### src/rtl/noc1_arb_pkg.sv
// Shared types and widths for the noc1 request arbiter slice.
package noc1_arb_pkg;

    typedef enum logic [0:0] {
        ARB_IDLE = 1'b0,
        ARB_BUSY = 1'b1
    } arb_state_e;

    // Field order matches the noc1encoder request bundle, MSB first.
    typedef struct packed {
        logic [63:0] data_0;
        logic [63:0] data_1;
        logic [4:0]  req_type;
        logic [7:0]  mshrid;
        logic [39:0] address;
        logic [2:0]  size;
        logic        nc;
        logic [6:0]  homeid;
    } noc1_payload_t;

    localparam int unsigned NOC1_ARB_PAYLOAD_WIDTH = $bits(noc1_payload_t);

endpackage

### src/rtl/noc1_rr_pick.sv
// Combinational winner select: starving requesters first (lowest index), else round-robin from rr_ptr.
module noc1_rr_pick #(
    parameter int unsigned NUM_REQ = 2
) (
    input  logic [NUM_REQ-1:0]         req,
    input  logic [$clog2(NUM_REQ)-1:0] rr_ptr,
    input  logic [NUM_REQ-1:0]         starve,
    output logic [NUM_REQ-1:0]         winner_oh_c,
    output logic [$clog2(NUM_REQ)-1:0] winner_idx_c,
    output logic                       starve_c
);

    localparam int unsigned IDX_W = $clog2(NUM_REQ);

    logic [NUM_REQ-1:0] starve_req;
    logic               found;
    int unsigned        cand;

    always_comb begin
        starve_req   = req & starve;
        starve_c     = |starve_req;
        found        = 1'b0;
        cand         = 0;
        winner_idx_c = '0;
        winner_oh_c  = '0;
        if (starve_c) begin
            // Descending scan so the lowest starving index is the last write.
            for (int i = int'(NUM_REQ) - 1; i >= 0; i--) begin
                if (starve_req[i]) begin
                    winner_idx_c = IDX_W'(i);
                end
            end
        end else begin
            for (int unsigned k = 0; k < NUM_REQ; k++) begin
                cand = 32'(rr_ptr) + k;
                if (cand >= NUM_REQ) begin
                    cand = cand - NUM_REQ;
                end
                if (!found && req[cand]) begin
                    found        = 1'b1;
                    winner_idx_c = IDX_W'(cand);
                end
            end
        end
        if (|req) begin
            winner_oh_c[winner_idx_c] = 1'b1;
        end
    end

endmodule

### src/rtl/noc1_req_arbiter.sv
// Arbitrates the single noc1encoder request port between NUM_REQ requesters.
// Grant is held until the encoder acks; a mandatory IDLE cycle separates grants.
module noc1_req_arbiter
    import noc1_arb_pkg::*;
#(
    parameter int unsigned NUM_REQ       = 2,
    parameter int unsigned PAYLOAD_WIDTH = NOC1_ARB_PAYLOAD_WIDTH,
    parameter int unsigned MAX_WAIT      = 15
) (
    input  logic                               clk,
    input  logic                               rst_n,
    input  logic [NUM_REQ-1:0]                 req_val,
    input  logic [NUM_REQ*PAYLOAD_WIDTH-1:0]   req_payload,
    output logic [NUM_REQ-1:0]                 req_ack,
    input  logic                               dmbr_l15_stall,
    output logic                               arb_noc1encoder_req_val,
    output logic [PAYLOAD_WIDTH-1:0]           arb_noc1encoder_req_data,
    input  logic                               noc1encoder_arb_req_ack,
    output logic [$clog2(NUM_REQ)-1:0]         arb_grant_id,
    output logic                               arb_starve_event
);

    localparam int unsigned IDX_W = $clog2(NUM_REQ);
    localparam int unsigned CNT_W = $clog2(MAX_WAIT + 1);
    localparam logic [0:0]  ST_IDLE = ARB_IDLE;
    localparam logic [0:0]  ST_BUSY = ARB_BUSY;

    logic [0:0]               state_q, state_d;
    logic                     val_q, val_d;
    logic [PAYLOAD_WIDTH-1:0] data_q, data_d;
    logic [IDX_W-1:0]         grant_q, grant_d;
    logic [IDX_W-1:0]         rr_q, rr_d;
    logic                     starve_q, starve_d;
    logic [CNT_W-1:0]         wait_q [NUM_REQ];
    logic [CNT_W-1:0]         wait_d [NUM_REQ];

    logic [NUM_REQ-1:0]       starve_mask;
    logic [NUM_REQ-1:0]       win_oh;
    logic [IDX_W-1:0]         win_idx;
    logic                     win_starve;
    logic                     pick;

    always_comb begin
        for (int unsigned i = 0; i < NUM_REQ; i++) begin
            starve_mask[i] = (wait_q[i] == CNT_W'(MAX_WAIT));
        end
    end

    noc1_rr_pick #(
        .NUM_REQ (NUM_REQ)
    ) u_pick (
        .req          (req_val),
        .rr_ptr       (rr_q),
        .starve       (starve_mask),
        .winner_oh_c  (win_oh),
        .winner_idx_c (win_idx),
        .starve_c     (win_starve)
    );

    // Next-state, grant capture and wait-counter update.
    always_comb begin
        state_d  = state_q;
        val_d    = val_q;
        data_d   = data_q;
        grant_d  = grant_q;
        rr_d     = rr_q;
        starve_d = 1'b0;
        wait_d   = wait_q;
        pick     = (state_q == ST_IDLE) && !dmbr_l15_stall && (|req_val);

        case (state_q)
            ST_IDLE: begin
                if (pick) begin
                    state_d  = ST_BUSY;
                    val_d    = 1'b1;
                    data_d   = req_payload[32'(win_idx) * PAYLOAD_WIDTH +: PAYLOAD_WIDTH];
                    grant_d  = win_idx;
                    starve_d = win_starve;
                    rr_d     = (win_idx == IDX_W'(NUM_REQ - 1)) ? '0 : win_idx + IDX_W'(1);
                end
            end
            ST_BUSY: begin
                if (noc1encoder_arb_req_ack) begin
                    state_d = ST_IDLE;
                    val_d   = 1'b0;
                end
            end
            default: begin
                state_d = ST_IDLE;
                val_d   = 1'b0;
            end
        endcase

        // Counters only move in a pick cycle, so a stall in IDLE freezes them.
        for (int unsigned i = 0; i < NUM_REQ; i++) begin
            if (!req_val[i]) begin
                wait_d[i] = '0;
            end else if (pick) begin
                if (win_oh[i]) begin
                    wait_d[i] = '0;
                end else if (wait_q[i] != CNT_W'(MAX_WAIT)) begin
                    wait_d[i] = wait_q[i] + CNT_W'(1);
                end
            end
        end
    end

    always_ff @(posedge clk or negedge rst_n) begin
        if (!rst_n) begin
            state_q  <= ST_IDLE;
            val_q    <= 1'b0;
            data_q   <= '0;
            grant_q  <= '0;
            rr_q     <= '0;
            starve_q <= 1'b0;
            for (int unsigned i = 0; i < NUM_REQ; i++) begin
                wait_q[i] <= '0;
            end
        end else begin
            state_q  <= state_d;
            val_q    <= val_d;
            data_q   <= data_d;
            grant_q  <= grant_d;
            rr_q     <= rr_d;
            starve_q <= starve_d;
            wait_q   <= wait_d;
        end
    end

    // Requester ack is same-cycle with the encoder ack so the requester can drop val on the next edge.
    always_comb begin
        req_ack = '0;
        for (int unsigned i = 0; i < NUM_REQ; i++) begin
            req_ack[i] = (state_q == ST_BUSY) && noc1encoder_arb_req_ack && (grant_q == IDX_W'(i));
        end
    end

    assign arb_noc1encoder_req_val  = val_q;
    assign arb_noc1encoder_req_data = data_q;
    assign arb_grant_id             = grant_q;
    assign arb_starve_event         = starve_q;

endmodule

### config.mk
export PLATFORM = ihp-sg13g2
export DESIGN_NAME = noc1_req_arbiter
export DESIGN_NICKNAME = d
export VERILOG_FILES = /design/src/rtl/noc1_arb_pkg.sv /design/src/rtl/noc1_rr_pick.sv /design/src/rtl/noc1_req_arbiter.sv
export SDC_FILE = /design/constraint.sdc
export NUM_CORES = 1
export LEC_CHECK = 0
export ABC_AREA = 1
export BUFFER_PORTS_ARGS = -buffer_cell sg13g2_buf_2
export CAP_MARGIN = 15
export CORE_ASPECT_RATIO = 1.75
export CORE_MARGIN = 20
export CORE_UTILIZATION = 29
export CTS_CLUSTER_SIZE = 5
export DETAILED_ROUTE_END_ITERATION = 8
export PLACE_DENSITY = 0.5
export SLEW_MARGIN = 25
export SYNTH_ARGS = -nofsm -noshare
export SYNTH_HDL_FRONTEND = slang
export SYNTH_SLANG_ARGS = --single-unit
### constraint.sdc
create_clock -name clk -period 1.2 [get_ports clk]
set_input_delay 0.24 -clock clk [delete_from_list [all_inputs] [get_ports clk]]
set_output_delay 0.24 -clock clk [all_outputs]
set_load 0.01 [all_outputs]
==> results of run 1 <==
## synth_stat cells (2+ instances only)
cell type,instances
sg13g2_nand3_1,587
sg13g2_nand2_1,207
sg13g2_dfrbpq_1,205
sg13g2_buf_8,33
sg13g2_buf_2,27
sg13g2_buf_4,26
sg13g2_buf_16,21
sg13g2_nor2_1,11
sg13g2_inv_1,10
sg13g2_a21oi_1,6
sg13g2_nand2_2,4
sg13g2_nor2b_1,4
sg13g2_buf_1,3
sg13g2_o21ai_1,3
sg13g2_inv_2,2
sg13g2_nor2_2,2
## flip-flops by register name (all words and copies together) (netlist names)
register and flops:
rr_q 1, arb_noc1encoder_req_val 1, arb_grant_id 1, wait_q 8, state_q 1, arb_starve_event 1
arb_noc1encoder_req_data 192
## critical path, delay by kind of cell, from the launching register on
family                 cells  cell delay [ns]
AND/OR/NAND/NOR            7             0.51
flip-flops                 1             0.19
buffers and inverters      3             0.28
## timing repair
item	4_1_cts	5_1_grt
setup endpoints to repair	10	183
endpoints found under the hold margin	0	0
gates cloned	0	0
setup buffers	3	15
resized for setup	6	80
pin swaps	3	55
## power by group
group / internal, W / total, W / switching (W)
clock: 0.00688 / 0.00953 / 0.00265
combinational: 0.00277 / 0.00539 / 0.00263
sequential: 0.0115 / 0.0121 / 0.000614
total: 0.0211 / 0.0270 / 0.00589
## per-stage QoR
stage	setup TNS (ns)	util	power, W	cell area [um2]
final	0	0.442	0.0270	29600
after global placement	-8.31	0.390	0.0172	26100
after detailed placement	-11.35	0.390	0.0173	26100
after global routing	-0.372	0.442	0.0280	29600
after floorplan	0	-	0.0144	19700
after CTS	0	0.429	0.0269	28700
## layer usage
| metal | part of all wire | global-route usage | up-vias |
|---|---|---|---|
| Metal1 | - | - | 5819 |
| Metal2 | 0.48 | 0.215 | 5278 |
| Metal3 | 0.50 | 0.166 | 215 |
| Metal4 | 0.021 | 0.00314 | 0 |
| Metal5 | 0 | 0 | - |
## final cells by class
class                           count  area share
Sequential cell                   205       0.339
Timing Repair Buffer              852       0.327
Multi-Input combinational cell    833       0.244
Clock buffer                       57      0.0873
Inverter                           13     0.00300
## logic make-up (layout without fill, tap and decap cells)
logic type             count (synthesis)  count (layout)  share of synthesized area
AND/OR/NAND/NOR                      819             819                      0.358
flip-flops                           205             205                      0.510
XOR/XNOR                               2               2                    0.00147
AO/OA/AOI/OAI                         12              12                    0.00607
buffers and inverters                123             922                      0.125
## how the worst max path moves through the flow
stage | from | to | slack (ns) | depth (start not counted)
finish | wait_q[1] | arb_noc1encoder_req_data[11] | 0.07 | 10
global route | wait_q[1] | arb_noc1encoder_req_data[78] | -0.03 | 10
detailed placement | req_val[0] | arb_noc1encoder_req_data[190] | -0.16 | 10
global placement | req_val[0] | arb_noc1encoder_req_data[11] | -0.09 | 10
CTS | state_q | arb_noc1encoder_req_data[190] | 0.003 | 9
floorplan | req_val[1] | arb_noc1encoder_req_data[91] | 0.17 | 9
==> flow_summary.rst, run 1 <==
.. list-table::
   :header-rows: 1

   * - Metric
     - Value
   * - Capture instance of the worst register-to-register path
     - arb_noc1encoder_req_data[11]
   * - Detailed Route Iter0 Violations
     - 541
   * - Sum of overflow across all layers after global routing
     - 0
   * - Worst reg2reg path depth
     - 10
   * - Routed length on Metal2
     - 32900 um
   * - Sum of routed wire length over all layers
     - slightly below 70000 um
   * - Pins Over Slew Limit
     - 0
   * - Clock slew at the register clock pins of the worst setup and hold paths
     - 0.02 ns
   * - Cell Pwr Density
     - 912 nW/um2
   * - Min Tclk post-route
     - 1.13 ns
   * - Final count of hold timing violations
     - 0
   * - Largest cells by area after synthesis
     - sg13g2_dfrbpq_1, sg13g2_nand3_1, sg13g2_nand2_1, sg13g2_buf_16, sg13g2_buf_8
   * - Count of final setup violators
     - 0
   * - Endpoint kind of the worst setup timing path
     - register
   * - Crit path top cell by count
     - sg13g2_nand2_2
   * - Number of max-cap violations
     - 0
   * - Sort of element at the start of the critical path
     - register
   * - DIE HEIGHT
     - a little under 400 um
   * - Number of unique standard cell types used by synthesis
     - 26
   * - Number of top-level pins
     - 587
   * - Share of the clock period used by the worst path
     - 0.945
   * - Layout Skew
     - 0.00587 ns
   * - Die Footprint
     - 91200 um2
   * - Worst Slack Setup Final
     - approximately 0.067 ns
   * - Fraction of layout instances using a drive strength above 1
     - 0.431
   * - Mean Syn Cell Area
     - 17.0 um2
   * - Floorplan core area
     - 67000 um2
   * - 1st-pass router iterations
     - 4
   * - Slew at the pin closest to its max-slew limit
     - approximately 0.25 ns
   * - Capture endpoint of the worst hold path
     - state_q
   * - Pin count of the biggest net entering global routing
     - 9
   * - H-tree depth
     - 3
   * - Total instance count after detailed placement
     - 1886
   * - Critical path type
     - register to register
   * - Seq/Total Area, Yosys
     - 0.510
   * - Commonest non-fill, non-tap cells in the layout
     - sg13g2_buf_2, sg13g2_nand3_1, sg13g2_nand2_1
   * - Achievable frequency
     - about 880 MHz
   * - Area share of the largest cell type after synthesis
     - 0.510
   * - Number of placement rows
     - 90
   * - Count of warnings emitted by yosys
     - 1
   * - DRC Markers
     - 0
   * - Run status
     - finished clean
   * - Wire length of the first global-routing pass
     - 96300 um
   * - Maximum single-stage delay on the critical path
     - 0.19 ns
   * - Max Root-Sink Buffers
     - 3
   * - Flops & latches, synth
     - 205
   * - Sequence of cells on the critical path
     - nand2_2, nor2b_2, nand2_2, nand2_2, nand2_2, buf_8, buf_16, buf_16, nand3_1, nand3_1
   * - Tightest Hold Check Type
     - input port to register
   * - PortBufs
     - 586
   * - Total via count in the routed design
     - 11300
   * - Worst hold path depth
     - 2
   * - Worst slew margin relative to its limit
     - 0.899
   * - Required time reported for the critical path endpoint
     - roughly 1.3 ns
   * - WHS
     - roughly 0.12 ns
   * - Start point of the worst hold path
     - noc1encoder_arb_req_ack
   * - Filler instances
     - 4084
   * - Post-CTS Hold Fix Bufs
     - 0
   * - Metal3 WL post-DR
     - 34100 um
   * - CTS tree
     - done
   * - Routed WL per cell
     - 34.9 um
   * - Total standard cell area after synthesis
     - 19700 um2
   * - Cell count after synthesis
     - 1161
   * - Estimated wirelength of the detail-placed design
     - 57900 um
   * - Maximum vdd ir drop
     - 18.5 mV
   * - Final nets
     - 2345
   * - Library cell with the largest summed area after synthesis
     - sg13g2_dfrbpq_1
   * - Layout Cells excl Fill
     - roughly 2000
   * - Synth-to-Final Area Change
     - 50.3%
   * - RSZ-0062 raised after global routing
     - yes
   * - R2R Setup Slk
     - 0.07 ns
   * - Number of max-fanout violations in the final report
     - 0
   * - Antenna cell count
     - 0
   * - Root buf cell
     - sg13g2_buf_16
   * - Total clock buffers created by CTS
     - 50
   * - Vias in the first global route
     - 12000
   * - Metal4 wirelength from detailed routing
     - approximately 1500 um
   * - Multi-input gate area
     - 7220 um2
   * - Post-Syn Nets
     - 1551
   * - Number of antenna violations at the first check in global routing
     - 0
   * - Most common flop cell mapped by yosys
     - sg13g2_dfrbpq_1
   * - CP Data Arrival Time
     - 1.26 ns
   * - Global-route usage over all layers
     - 0.0950
   * - Number of sinks driven by the clock tree
     - 205
   * - Post-DRT Antenna Nets
     - 0
   * - Storage element area
     - 10100 um2
   * - Drt via density
     - 5.77
   * - Pre-CTS setup slack
     - -0.163 ns
   * - Reg-to-reg startpoint
     - wait_q[1]
   * - Initial standard-cell utilization of the core
     - 0.294
   * - CP max-delay cell
     - sg13g2_dfrbpq_2
   * - Max FO, Critical Path
     - 8
   * - Later-pin clock latency in the skew report
     - between 0.2 and 0.3 ns
   * - Most frequent standard cell in the layout excluding fill and tap cells
     - sg13g2_buf_2
   * - Horizontal extent of the die
     - 237 um
   * - Global placement routability congestion
     - 0.662
   * - Leakage
     - 2590 nW
   * - Count of inserted tapcells
     - 0
Note: power is estimated with default switching activity, not from simulation.
==> run 2: changes to the inputs <==
--- a/config.mk
+++ b/config.mk
@@ -8,7 +8,7 @@
 export ABC_AREA = 1
 export BUFFER_PORTS_ARGS = -buffer_cell sg13g2_buf_2
 export CAP_MARGIN = 15
-export CORE_ASPECT_RATIO = 1.75
+export CORE_ASPECT_RATIO = 1.4
 export CORE_MARGIN = 20
 export CORE_UTILIZATION = 29
 export CTS_CLUSTER_SIZE = 5
==> flow_summary.rst, run 2 (same netlist as run 1, synthesis figures left out) <==
.. list-table::
   :header-rows: 1

   * - Metric
     - Value
   * - Endpoint kind of the worst setup timing path
     - register (unchanged)
   * - Total clock buffers created by CTS
     - 50 (unchanged)
   * - Wire length of the first global-routing pass
     - 98100 um (was 96300 um)
   * - Share of the clock period used by the worst path
     - 1.00 (was 0.945)
   * - Min Tclk post-route
     - 1.21 ns (was 1.13 ns)
   * - Antenna cell count
     - 0 (unchanged)
   * - Estimated wirelength of the detail-placed design
     - 57800 um (was 57900 um)
   * - CTS tree
     - done (unchanged)
   * - Setup Total Neg Slack
     - -0.0116 ns (was 0 ns)
   * - 1st-pass router iterations
     - 4 (unchanged)
   * - RSZ-0062 raised after global routing
     - yes (unchanged)
   * - Global placement routability congestion
     - 0.669 (was 0.662)
   * - Post-CTS Hold Fix Bufs
     - 0 (unchanged)
   * - Critical path type
     - register to register (unchanged)
   * - Layout Cells excl Fill
     - 2004 (was 1960)
   * - Number of sinks driven by the clock tree
     - 205 (unchanged)
   * - Initial standard-cell utilization of the core
     - 0.296 (was 0.294)
   * - DRC Markers
     - 0 (unchanged)
   * - Drt via density
     - 5.72 (was 5.77)
   * - Final count of hold timing violations
     - 0 (unchanged)
   * - Worst Slack Setup Final
     - -0.00591 ns (was 0.0665 ns)
   * - Metal3 WL post-DR
     - 34000 um (was 34100 um)
   * - Buffering stage count on the worst path with inverters included
     - 5 (was 3)
   * - CP max-delay cell
     - sg13g2_dfrbpq_2 (unchanged)
   * - Count of final setup violators
     - 4 (was 0)
   * - Failing checks
     - negative setup slack
   * - Run status
     - finished, violations left (was finished clean)
   * - Number of max-fanout violations in the final report
     - 0 (unchanged)
   * - Sort of element at the start of the critical path
     - register (unchanged)
   * - Routed length on Metal2
     - 33400 um (was 32900 um)
   * - Number of max-cap violations
     - 0 (unchanged)
   * - Maximum single-stage delay on the critical path
     - 0.18 ns (was 0.19 ns)
   * - Die Footprint
     - 90700 um2 (was 91200 um2)
   * - Most frequent standard cell in the layout excluding fill and tap cells
     - sg13g2_buf_2 (unchanged)
   * - Tightest Hold Check Type
     - input port to register (unchanged)
   * - Total instance count after detailed placement
     - 1924 (was 1886)
   * - Max FFs per register
     - 192 (unchanged)
   * - H-tree depth
     - 3 (unchanged)
   * - Fraction of layout instances using a drive strength above 1
     - 0.425 (was 0.431)
   * - Vias in the first global route
     - 12300 (was 12000)
   * - Final core occ
     - 0.450 (was 0.442)
   * - Floorplan core area
     - 66500 um2 (was 67000 um2)
   * - Max Root-Sink Buffers
     - 3 (unchanged)
   * - Reg-to-reg startpoint
     - wait_q[1] (unchanged)
   * - Commonest non-fill, non-tap cells in the layout
     - sg13g2_buf_2, sg13g2_nand3_1, sg13g2_nand2_1 (unchanged)
   * - Max FO, Critical Path
     - 7 (was 8)
   * - Maximum vdd ir drop
     - 15.7 mV (was 18.5 mV)
   * - Sequence of cells on the critical path
     - nand2_2, nor3_2, buf_1, nor2b_1, nor2_2, buf_2, buf_8, buf_8, buf_2, nand4_1, nand2_1 (was nand2_2, nor2b_2, nand2_2, nand2_2, nand2_2, buf_8, buf_16, buf_16, nand3_1, nand3_1)
   * - Global-route usage over all layers
     - 0.0976 (was 0.0950)
   * - Number of antenna violations at the first check in global routing
     - 0 (unchanged)
   * - Leakage
     - 2540 nW (was 2590 nW)
   * - Largest delay share family, worst path
     - simple AND/OR/NAND/NOR gates (unchanged)
   * - Number of top-level pins
     - 587 (unchanged)
   * - Slew at the pin closest to its max-slew limit
     - 0.254 ns (about the same)
   * - Cell Pwr Density
     - 905 nW/um2 (was 912 nW/um2)
   * - Later-pin clock latency in the skew report
     - 0.28 ns (was 0.27 ns)
   * - Layout Skew
     - 0.00688 ns (was 0.00587 ns)
   * - Number of placement rows
     - 80 (was 90)
   * - Crit path from
     - wait_q[1] (unchanged)
   * - Final nets
     - 2389 (was 2345)
   * - Clock slew at the register clock pins of the worst setup and hold paths
     - 0.02 ns (about the same)
   * - Horizontal extent of the die
     - 260 um (was 237 um)
   * - Post-DRT Antenna Nets
     - 0 (unchanged)
   * - Required time reported for the critical path endpoint
     - 1.35 ns (was 1.33 ns)
   * - Count of inserted tapcells
     - 0 (unchanged)
   * - Worst slew margin relative to its limit
     - 0.899 (about the same)
   * - Pins Over Slew Limit
     - 0 (unchanged)
   * - CP Data Arrival Time
     - 1.36 ns (was 1.26 ns)
   * - PortBufs
     - 586 (unchanged)
   * - Sum of routed wire length over all layers
     - 68700 um (was 68500 um)
   * - Pre-CTS setup slack
     - -0.299 ns (was -0.163 ns)
   * - DIE HEIGHT
     - 348 um (was 385 um)
   * - Sum of overflow across all layers after global routing
     - 0 (unchanged)
   * - Start point of the worst hold path
     - noc1encoder_arb_req_ack (unchanged)
   * - Synth-to-Final Area Change
     - 51.7% (was 50.3%)
   * - Pin count of the biggest net entering global routing
     - 9 (unchanged)
   * - Routed WL per cell
     - 34.3 um (was 34.9 um)
   * - Detailed Route Iter0 Violations
     - 594 (was 541)
   * - Root buf cell
     - sg13g2_buf_16 (unchanged)
   * - Overall power consumption
     - 0.0271 W (was 0.0270 W)
   * - Metal4 wirelength from detailed routing
     - 1260 um (was 1460 um)
   * - Total via count in the routed design
     - 11500 (was 11300)
   * - Achievable frequency
     - 829 MHz (was 882 MHz)
[run 2: changes by cell type in the layout (fill, tap and decap cells not counted), moves of 5 or more]
| cell | before | now |
|---|---|---|
| sg13g2_buf_16 | 81 | 76 |
| sg13g2_buf_8 | 70 | 85 |
| sg13g2_buf_1 | 86 | 123 |
| sg13g2_buf_4 | 39 | 23 |
| sg13g2_buf_2 | 633 | 646 |
[run 2: worst reg2reg max path: cells and delay by family (launching register included)]
family | cells | stage delay [ns]
AND/OR/NAND/NOR | 6 | 0.45
buffers and inverters | 5 | 0.46
flip-flops | 1 | 0.18
[run 2: what timing repair did]
item / 4_1_cts / 5_1_grt
pin swaps: 8 / 32
gates resized for setup: 34 / 73
endpoints found under the setup margin: 57 / 173
setup buffers: 16 / 11
[run 2: worst paths after layout]
kind                            slack [ns]  cells past startpoint                             to
min in group asynchronous             0.35                      2                      wait_q[0]
worst max register to register      -0.006                     11                      wait_q[4]
worst min register to register        0.30                      2                      wait_q[7]
worst max-delay path                -0.006                     11                      wait_q[4]
max in group asynchronous             0.42                      5  arb_noc1encoder_req_data[101]
worst min-delay path                  0.13                      2                        state_q
[run 2: layout make-up]
class	count	area, um2
multi-input combinational	833	7220
inverter	13	81.6
timing repair buffer	896	9950
sequential	205	10100
fill	4057	36600
clock buffer	57	2590
[run 2: per-stage QoR]
stage / area, um2 / hold slack, ns
global placement: 26300 / 0.301
finish: 29900 / 0.125
CTS: 29200 / 0.0672
global route: 29900 / 0.0624
detailed placement: 26400 / 0.295
floorplan: 19700 / 0.276
[run 2: layer usage]
metal / global-route usage / vias up / share of wire
Metal4: 0.00166 / 2 / 0.018
Metal5: 0 / - / 0
Metal3: 0.171 / 206 / 0.49
Metal2: 0.223 / 5349 / 0.49
Metal1: - / 5904 / -
[run 2: power breakdown]
part,internal [W],switching (W)
Sequential,0.0115,0.000610
Clock,0.00688,0.00268
Combinational,0.00280,0.00262
Total,0.0212,0.00591
